## config.mk

```make
export PLATFORM = asap7
export DESIGN_NAME = clk_stall_ctrl
export DESIGN_NICKNAME = d
export VERILOG_FILES = /design/src/rtl/clk_stall_ctrl_pkg.sv /design/src/rtl/clk_stall_ctrl_arb.sv /design/src/rtl/clk_stall_ctrl.sv
export SDC_FILE = /design/constraint.sdc
export NUM_CORES = 1
export LEC_CHECK = 0
export BUFFER_PORTS_ARGS = -buffer_cell BUFx4_ASAP7_75t_R
export CELL_PAD_IN_SITES_DETAIL_PLACEMENT = 1
export CELL_PAD_IN_SITES_GLOBAL_PLACEMENT = 1
export CORE_ASPECT_RATIO = 1.2
export CORE_MARGIN = 1.5
export CORE_UTILIZATION = 46
export CORNER = TC
export DETAILED_ROUTE_END_ITERATION = 6
export HOLD_SLACK_MARGIN = 2.0
export PLACE_DENSITY = 0.82
export SYNTH_ARGS = -nofsm -noshare
export SYNTH_HDL_FRONTEND = slang
export SYNTH_SLANG_ARGS = --single-unit
```

## constraint.sdc

```tcl
# times in ps, capacitances in fF
create_clock -name clk -period 325 [get_ports clk]
set_input_delay 16.25 -clock clk [delete_from_list [all_inputs] [get_ports clk]]
set_output_delay 16.25 -clock clk [all_outputs]
set_load 0.5 [all_outputs]
```

## src/rtl/clk_stall_ctrl_pkg.sv

```systemverilog
// clk_stall_ctrl_pkg: FSM encoding, default parameters and index-width helper for clk_stall_ctrl
package clk_stall_ctrl_pkg;
  typedef enum logic [1:0] {IDLE = 2'd0, STALL = 2'd1, RELEASE = 2'd2} state_t;
  localparam int DEF_N_SRC = 2;
  localparam int DEF_DIV_W = 4;
  localparam int DEF_TO_W = 8;
  localparam int MAX_N_SRC = 8;
  function automatic int idx_w(input int n);
    return (n > 1) ? $clog2(n) : 1;
  endfunction
endpackage

```

## src/rtl/clk_stall_ctrl_arb.sv

```systemverilog
// rr_arbiter: combinational round-robin pick of the first set request at or above ptr, modulo N_SRC
module rr_arbiter
  import clk_stall_ctrl_pkg::*;
#(
  parameter int N_SRC = DEF_N_SRC,
  parameter int IW = idx_w(N_SRC)
) (
  input  logic [N_SRC-1:0] req,
  input  logic [IW-1:0]    ptr,
  output logic             valid,
  output logic [N_SRC-1:0] grant,
  output logic [IW-1:0]    idx
);
  logic [IW-1:0] k;
  always_comb begin
    valid = 1'b0;
    idx = '0;
    k = '0;
    for (int i = N_SRC - 1; i >= 0; i--) begin
      k = IW'((int'(ptr) + i) % N_SRC);
      if (req[k]) begin
        valid = 1'b1;
        idx = k;
      end
    end
    grant = valid ? N_SRC'(1) << idx : '0;
  end
endmodule

```

## src/rtl/clk_stall_ctrl.sv

```systemverilog
// clk_stall_ctrl: divided processor clock-enable with round-robin stall arbitration and watchdog.
// Optional STALL_PERF_EN adds stall_cycles / stall_count performance counters.
module clk_stall_ctrl
  import clk_stall_ctrl_pkg::*;
#(
  parameter int N_SRC = DEF_N_SRC,
  parameter int DIV_W = DEF_DIV_W,
  parameter int TO_W = DEF_TO_W
) (
  input  logic             clk,
  input  logic             rst_n,
  input  logic [DIV_W-1:0] div_ratio,
  input  logic [N_SRC-1:0] stall_req,
  input  logic [N_SRC-1:0] stall_done,
  output logic [N_SRC-1:0] stall_grant,
  output logic             proc_clk_en,
  output logic             stall_active,
`ifdef STALL_PERF_EN
  output logic [31:0]      stall_cycles,
  output logic [15:0]      stall_count,
`endif
  output logic             timeout_err
);
  localparam int IW = idx_w(N_SRC);
  localparam logic [TO_W-1:0] WD_MAX = '1;
  state_t state, state_nxt;
  logic [DIV_W-1:0] div_cnt;
  logic [IW-1:0] rr_ptr, rr_ptr_nxt, gidx, gidx_nxt, arb_idx;
  logic [TO_W-1:0] wd_cnt, wd_cnt_nxt;
  logic [N_SRC-1:0] grant_nxt, arb_grant;
  logic arb_valid, tick, en_nxt, err_nxt, rel;

  // >= so a ratio lowered mid-count wraps at once instead of running to all-ones
  assign tick = div_cnt >= div_ratio;
  assign stall_active = state == STALL;
  assign rel = stall_done[gidx] || wd_cnt == WD_MAX;

  rr_arbiter #(.N_SRC(N_SRC), .IW(IW)) u_arb (
    .req  (stall_req),
    .ptr  (rr_ptr),
    .valid(arb_valid),
    .grant(arb_grant),
    .idx  (arb_idx)
  );

  always_comb begin
    state_nxt = state;
    grant_nxt = stall_grant;
    gidx_nxt = gidx;
    rr_ptr_nxt = rr_ptr;
    wd_cnt_nxt = wd_cnt;
    en_nxt = 1'b0;
    err_nxt = timeout_err;
    case (state)
      IDLE: begin
        en_nxt = tick && !arb_valid;
        if (arb_valid) begin
          state_nxt = STALL;
          grant_nxt = arb_grant;
          gidx_nxt = arb_idx;
          wd_cnt_nxt = '0;
        end
      end
      STALL: begin
        wd_cnt_nxt = wd_cnt + 1'b1;
        if (rel) begin
          state_nxt = RELEASE;
          grant_nxt = '0;
          rr_ptr_nxt = (int'(gidx) == N_SRC - 1) ? '0 : gidx + 1'b1;
          err_nxt = timeout_err || !stall_done[gidx];
        end
      end
      default: begin
        en_nxt = tick;
        state_nxt = IDLE;
      end
    endcase
  end

  always_ff @(posedge clk or negedge rst_n)
    if (!rst_n) begin
      div_cnt <= '0;
      state <= IDLE;
      rr_ptr <= '0;
      gidx <= '0;
      wd_cnt <= '0;
      stall_grant <= '0;
      proc_clk_en <= 1'b0;
      timeout_err <= 1'b0;
    end else begin
      div_cnt <= tick ? '0 : div_cnt + 1'b1;
      state <= state_nxt;
      rr_ptr <= rr_ptr_nxt;
      gidx <= gidx_nxt;
      wd_cnt <= wd_cnt_nxt;
      stall_grant <= grant_nxt;
      proc_clk_en <= en_nxt;
      timeout_err <= err_nxt;
    end

`ifdef STALL_PERF_EN
  always_ff @(posedge clk or negedge rst_n)
    if (!rst_n) begin
      stall_cycles <= '0;
      stall_count <= '0;
    end else begin
      stall_cycles <= (stall_active && stall_cycles != 32'hFFFF_FFFF) ? stall_cycles + 1'b1 : stall_cycles;
      stall_count <= (state == IDLE && arb_valid) ? stall_count + 1'b1 : stall_count;
    end
`endif
endmodule

```

Word-level counts from Yosys, hierarchy flattened
Cells that the tools add are included. W data, S select, Z words.

Flip-flop bits (word level): 20. Input port bits: 10. Output and inout port bits: 5. Logic and storage cells: 54.

$add $sub $neg: 4. Magnitude comparators: 4. Eq/ne operators: 4. Shifts and indexed selects: 1. Muxes and demuxes: 21. Reductions and logical operators: 12.

Operators by type and width (number): $pmux W8 S2 (1); $mux W1 (11); $add A8 B1 Y8 const B (1); $eq A8 B8 Y1 const B (1); $mux W2 (4); $mux W8 (1); $pmux W2 S2 (2); $reduce_and A2 Y1 (4); $lt A1 B2 Y1 const B (3); $add A4 B1 Y4 const B (1); $ge A4 B4 Y1 (1); $mux W4 (1); $reduce_and A3 Y1 (1); $add A1 B1 Y1 const B (2); $eq A2 B1 Y1 const B (1); $logic_not A1 Y1 (2); $logic_not A2 Y1 (1); $logic_or A1 B1 Y1 (2); $ne A2 B1 Y1 const B (1); $ne A2 B2 Y1 const B (1); $pmux W1 S2 (1); $reduce_bool A2 Y1 (1); $shl A1 B1 Y2 const A (1); $logic_and A1 B1 Y1 (1).

Longest topological paths before layout
Gate-level depths: netlist of the first run.

Depth after elaboration: 8. Depth in mapped cells: 5. Gate-level depth less buffers: 5.

By module
Synthesis of the first run repeated with hierarchy kept, for this count alone.

Cells, all modules: 105. Area, all modules: 15.586 µm².

By module, submodules not included: clk_stall_ctrl (times used 1, cells an instance 100, area each 15.119 µm², sequential area each 7.582 µm²); rr_arbiter (times used 1, cells an instance 5, area each 0.467 µm², sequential area each 0.000 µm²).

Worst setup path before layout of the first run
Ideal clock, no wire load.

Kind: register to register. Start point: register wd_cnt[2]. End point: register rr_ptr. Setup time: 28.3 ps. Arrival: 234.0 ps. Data required time: 296.7 ps. Setup slack: 62.7 ps. Stages on the path, launching flop included: 5. Buffers on the path: 0. Period minus slack after synthesis: 262.3 ps. Cells stage by stage: DFFASRHQNx1 OR4x2 OR5x1 AO21x1 AOI22x1.

Longest elaborated chain between the ends: 3.

RTL lines: start, declared (line clk_stall_ctrl.sv:29) `logic [TO_W-1:0] wd_cnt, wd_cnt_nxt;`; start signal, assigned (line clk_stall_ctrl.sv:95) `wd_cnt <= wd_cnt_nxt;`; $eq A8 B8 Y1 (line clk_stall_ctrl.sv:36) `assign rel = stall_done[gidx] || wd_cnt == WD_MAX;`; $logic_or A1 B1 Y1 (line clk_stall_ctrl.sv:36); $reduce_and A2 Y1 (no line); end signal, assigned (line clk_stall_ctrl.sv:93) `rr_ptr <= rr_ptr_nxt;`; end, declared (line clk_stall_ctrl.sv:28) `logic [IW-1:0] rr_ptr, rr_ptr_nxt, gidx, gidx_nxt, arb_idx;`.

Every way passes these cells. A chain may end at the register's enable or synchronous reset.

Final worst setup path of the first run
Same ends and word-level chain as after synthesis.

==> impl_metrics.tcl, run 1 <==
set metrics [dict create \
    status "finished, final reports clean" \
    start_util_pct 48.1 \
    place_congestion 0.503 \
    cap_violations 0 \
    syn_area_per_cell_um2 0.151 \
    finalSetupTns_ps 0 \
    postCtsSetupBuffers 0 \
    synth.cell_area_um2 16.0 \
    ir_drop_uv 9080 \
    ys_ff_latch 20 \
    drtIter0Drc 52 \
    hpwl_um 231 \
    wl_per_cell_um 1.55 \
    numCtsBuffers 3 \
    via_count 1099 \
    area_growth_pct 25.5 \
    critical_path_class "flip-flop to flip-flop" \
    finClkSkew_ps 4.48 \
    finalMaxSlewViolations 0 \
    drc 0 \
    cts_resized 0 \
    r2r_end "rr_ptr" \
    fin_cells 190 \
    netlist_instances 106 \
    port-buffer-count 14 \
    drt-total-wl_um 294 \
    critPathRequiredTime_ps 353 \
    htree_levels 1 \
    io_pins 15 \
    ys_seq_area_share_pct 47.4 \
    hold_violations 0 \
    reg2reg_depth 4 \
    track_usage_pct 4.73 \
    grt_pass1_vias 1068 \
    post-route-period-util_pct 84.1 \
    ys_async_sr_fraction_pct 100 \
    finalSetupViolCount 0 \
    grt_max_degree 21 \
    max_slew_margin_pct 68.8 \
    critPathCaptureType "flip-flop" \
    synthFlopType "DFFASRHQNx1" \
    r2r-start "wd_cnt[2]" \
    min_path_type "primary input to async pin" \
    row_count 23 \
    max_freq_ghz 3.66 \
    drt_first_pass_iters 2 \
    cts_sinks 20 \
    clockRootBuffer "BUFx2" \
    worstSkewPairLatency_ps 46 \
    p_leak_uw 0.0128 \
    grt-ovfl-total 0 \
    cts_tree "built" \
    dieHeight_um 9.46 \
    cts-hold-fix-buffers 2 \
    rsz0062_at_grt "no" \
    clk_path_buf_depth 2 \
    fin_nets 155 \
    n_antenna_cell 0 \
    path_clk_slew_ps 34 \
    ant_nets 0 \
    die_width_um 8.38 \
    avgViaCountPerCell 5.78 \
    worst_slew_pin_slew_ps 100 \
    startpoint_type "flip-flop" \
    drive_gt1_share_pct 36.1 \
    period_minus_slack_ps 273 \
    coreArea_um2 33.2 \
    arrival_ps 301 \
    grt_pass1_wl_um 482 \
    die-area_um2 79.2 \
    r2r_slack_ps 52 \
    synth_cell_types 27 \
    yosysWarnings 1 \
    place_inst 184 \
    p_per_area_mw_per_mm2 17700 \
    cp_max_fo 8 \
]
[synthesized netlist by cell type, types with 3 or more instances]
cell | n | area (um^2)
OAI21x1 | 6 | 0.700
AND2x2 | 6 | 0.525
INVx1 | 10 | 0.437
DFFASRHQNx1 | 20 | 7.58
AOI211x1 | 4 | 0.700
OA21x2 | 10 | 1.02
OA211x2 | 3 | 0.350
AO21x1 | 7 | 0.612
NOR2x1 | 6 | 0.525
AND3x1 | 3 | 0.262
OR3x1 | 3 | 0.262
NAND2x1 | 4 | 0.350
OR2x2 | 5 | 0.437
[worst max path at each step]
stage | start | end | slack (ps) | depth (start not counted)
final | wd_cnt[2] | rr_ptr | 52 | 4
after global routing | wd_cnt[2] | rr_ptr | 46 | 4
after CTS | wd_cnt[2] | rr_ptr | 52 | 4
after detailed placement | wd_cnt[2] | rr_ptr | 52 | 4
after global placement | wd_cnt[2] | rr_ptr | 56 | 4
after floorplan | wd_cnt[2] | rr_ptr | 63 | 4
[routing by layer]
| metal | global-route usage, % | wire [um] |
|---|---|---|
| M2 | 9.91 | 111 |
| M3 | 9.79 | 153 |
| M4 | 1.79 | 20 |
| M5 | 1.46 | 7 |
| M6 | 0 | 0 |
| M7 | 0 | 0 |
[stage by stage]
stage	setup slack, ps	instance area, um^2	hold slack (ps)	power [uW]	utilization, %
CTS	51.9	20.1	12.1	357	60.4
detailed placement	52.2	19.5	26.7	316	58.8
finish	51.8	20.1	11.4	355	60.4
global placement	56.1	19.5	26.4	312	58.8
global route	46.2	20.1	11.9	369	60.4
floorplan	62.7	16.8	-4.91	281	-
[kinds of logic (layout without fill, tap and decap cells)]
group / Yosys count / count (layout) / share of synthesized area (%)
compound gates: 36 / 36 / 26.6
xor+xnor: 2 / 2 / 2.01
fa+ha+maj: 1 / 1 / 0.821
buf+inv: 13 / 32 / 4.01
flops: 20 / 20 / 47.4
other cells: 1 / 20 / 0.274
simple gates: 33 / 33 / 18.8
[placed cells by master (no fill, tap or decap), types with 6 or more instances in the layout]
master / instances
NOR2x1: 6
BUFx4: 14
AO21x1: 7
INVx1: 10
TIEHIx1: 20
OAI21x1: 6
OA21x2: 10
AND2x2: 6
DFFASRHQNx1: 20
[state kept, by name, summed over array words and instances (netlist names)]
register and cells:
div_cnt 4, gidx 1, proc_clk_en 1, rr_ptr 1
stall_grant 2, state 2, timeout_err 1, wd_cnt 8
[worst max-delay path: stages, from the launching register on]
cell	delay, ps
DFFASRHQNx1	79
OR4x2	63
OR5x1	63
AO21x1	33
AOI22x1	16
[power by group]
part,internal (uW),leakage [uW],total [uW],switching (uW)
sequential,99.9,0.00324,133,33.2
combinational,95.2,0.00913,180,85.3
clock,19.8,0.000443,41.7,21.9
total,215,0.0128,355,140
[cell type report]
cell class / instances / area (um^2)
Inverter: 11 / 0.496
Sequential cell: 20 / 7.58
Timing Repair Buffer: 17 / 1.66
Tap cell: 46 / 1.34
Multi-Input combinational cell: 72 / 7.71
Clock buffer: 4 / 0.394
Fill cell: 258 / 13.1
Tie cell: 20 / 0.875
(Power assumes the default switching activity.)
==> run 2, diff against run 1 <==
CORE_UTILIZATION = 42   (was 46)
PLACE_DENSITY = 0.79   (was 0.82)
clock period = 250 ps   (was 325 ps; I/O delays follow)
==> run 2 against run 1 <==
Non-clock buffer count rose by 12. Combinational power rose by 54%. Sequential power increased by 20%. First-iteration DRC count shrank 87%. Worst hold slack got worse by 3.7 ps. Sequential share of layout area fell by 1.7 points. Critical endpoint is now stall_active.
==> impl_metrics.tcl, run 2 (synthesis gave the netlist of run 1 again) <==
set metrics [dict create \
    status "finished, final reports clean" \
    min_path_type "primary input to async pin" \
    reg.largest.list "wd_cnt (8), div_cnt (4)" \
    critPathRequiredTime_ps 238 \
    design_area_um2 21.0 \
    p_per_area_mw_per_mm2 22800 \
    largest_reg_flops 8 \
    grt_max_degree 21 \
    fillers 277 \
    multi_input_area_um2 7.71 \
    post-route-util_pct 57.7 \
    startpoint_type "flip-flop" \
    ant_nets 0 \
    die_width_um 8.63 \
    post_dp_cell_area_um2 20.6 \
    finalSetupViolCount 0 \
    n_antenna_cell 0 \
    grt_pass1_wl_um 535 \
    ir_drop_uv 6860 \
    worstSkewPairLatency_ps 46 \
    period_minus_slack_ps 244 \
    drt-total-wl_um 306 \
    wl_per_cell_um 1.51 \
    finalSetupTns_ps 0 \
    max_freq_ghz 4.11 \
    die-area_um2 84.2 \
    port-buffer-count 14 \
    area_growth_pct 31.4 \
    place_worst_setup_slack_ps 9.37 \
    dieHeight_um 9.76 \
    numCtsBuffers 3 \
    startpoint "state[1]" \
    r2r-start "wd_cnt[0]" \
    path_clk_slew_ps 33 \
    ff_latch_area_um2 7.58 \
    hold_violations 0 \
    finClkSkew_ps 4.28 \
    critical_path_class "flip-flop to primary output" \
    largest-register "wd_cnt" \
    row_count 24 \
    rsz0062_at_grt "no" \
    coreArea_um2 36.4 \
    cap_violations 0 \
    finalMaxSlewViolations 0 \
    cts_sinks 20 \
    hpwl_um 257 \
    worst_slew_pin_slew_ps 87.1 \
    postCtsSetupBuffers 0 \
    htree_levels 1 \
    io_pins 15 \
    avgViaCountPerCell 5.61 \
    fin_cells 203 \
    clk_path_buf_depth 2 \
    place_congestion 0.501 \
    cts_tree "built" \
    slowest_delay_ps 72 \
    drtIter0Drc 7 \
    drc 0 \
    via_count 1139 \
    cp_max_fo 10 \
    track_usage_pct 4.68 \
    grt-ovfl-total 0 \
    max_slew_margin_pct 72.8 \
    path_cells "BUFx3 > NAND2x1 > INVx2 > BUFx4" \
    p_leak_uw 0.0144 \
    arrival_ps 231 \
    drive_gt1_share_pct 40.6 \
    fin_nets 167 \
    critPathCaptureType "primary output" \
    start_util_pct 43.9 \
    place_inst 198 \
    drt_first_pass_iters 2 \
    grt_pass1_vias 1157 \
    cpMaxStageDelayCell "DFFASRHQNx1" \
    clockRootBuffer "BUFx2" \
    timing.final.ws_setup_ps 6.50 \
    post-route-period-util_pct 97.4 \
    final_cell_mix "DFFASRHQNx1, TIEHIx1, BUFx4, BUFx3" \
]
run 2: cell type report:
type / instances / area share (%)
multi-input combinational: 72 / 36.7
tie: 20 / 4.17
timing repair buffer: 29 / 12.9
sequential: 20 / 36.1
tap: 48 / 6.67
clock buffer: 3 / 1.04
inverter: 11 / 2.36
run 2: worst max-delay path: cells and delay by family (launching register included):
family,cells,cell delay [ps]
buffers and inverters,3,89
AND/OR/NAND/NOR,1,22
flip-flops,1,72
run 2: what timing repair did:
item	4_1_cts	5_1_grt
hold endpoints to repair	20	0
gates resized for setup	0	0
hold buffers	2	0
run 2: path summary, 6_finish.rpt:
path	endpoint	slack, ps	cells past startpoint
worst min-delay path	div_cnt[2]	8	3
max in group asynchronous	div_cnt[1]	217	3
worst min register to register	rr_ptr	62	1
worst max register to register	wd_cnt[7]	9	5
min in group clk	gidx	13	3
worst max-delay path	stall_active	6	4
run 2: metal layers:
metal | up-vias | global-route usage [%] | wire, um
M4 | 13 | 1.86 | 19
M5 | 0 | 1.24 | 7
M1 | 451 | - | -
M3 | 31 | 10.1 | 163
M6 | 0 | 0 | 0
M2 | 644 | 9.32 | 115
M7 | - | 0 | 0
run 2: stage by stage:
step / hold slack [ps] / total power, uW
after floorplan: -8.66 / 365
after global placement: 22.9 / 437
after detailed placement: 23.1 / 442
after CTS: 8.73 / 481
after global routing: 10.8 / 497
final: 7.74 / 478
run 2: report_power, final:
part / switching, uW / total (uW) / internal [uW]
Sequential: 30.5 / 160 / 130
Combinational: 130 / 278 / 148
Clock: 27.2 / 39.7 / 12.6
Total: 187 / 478 / 291
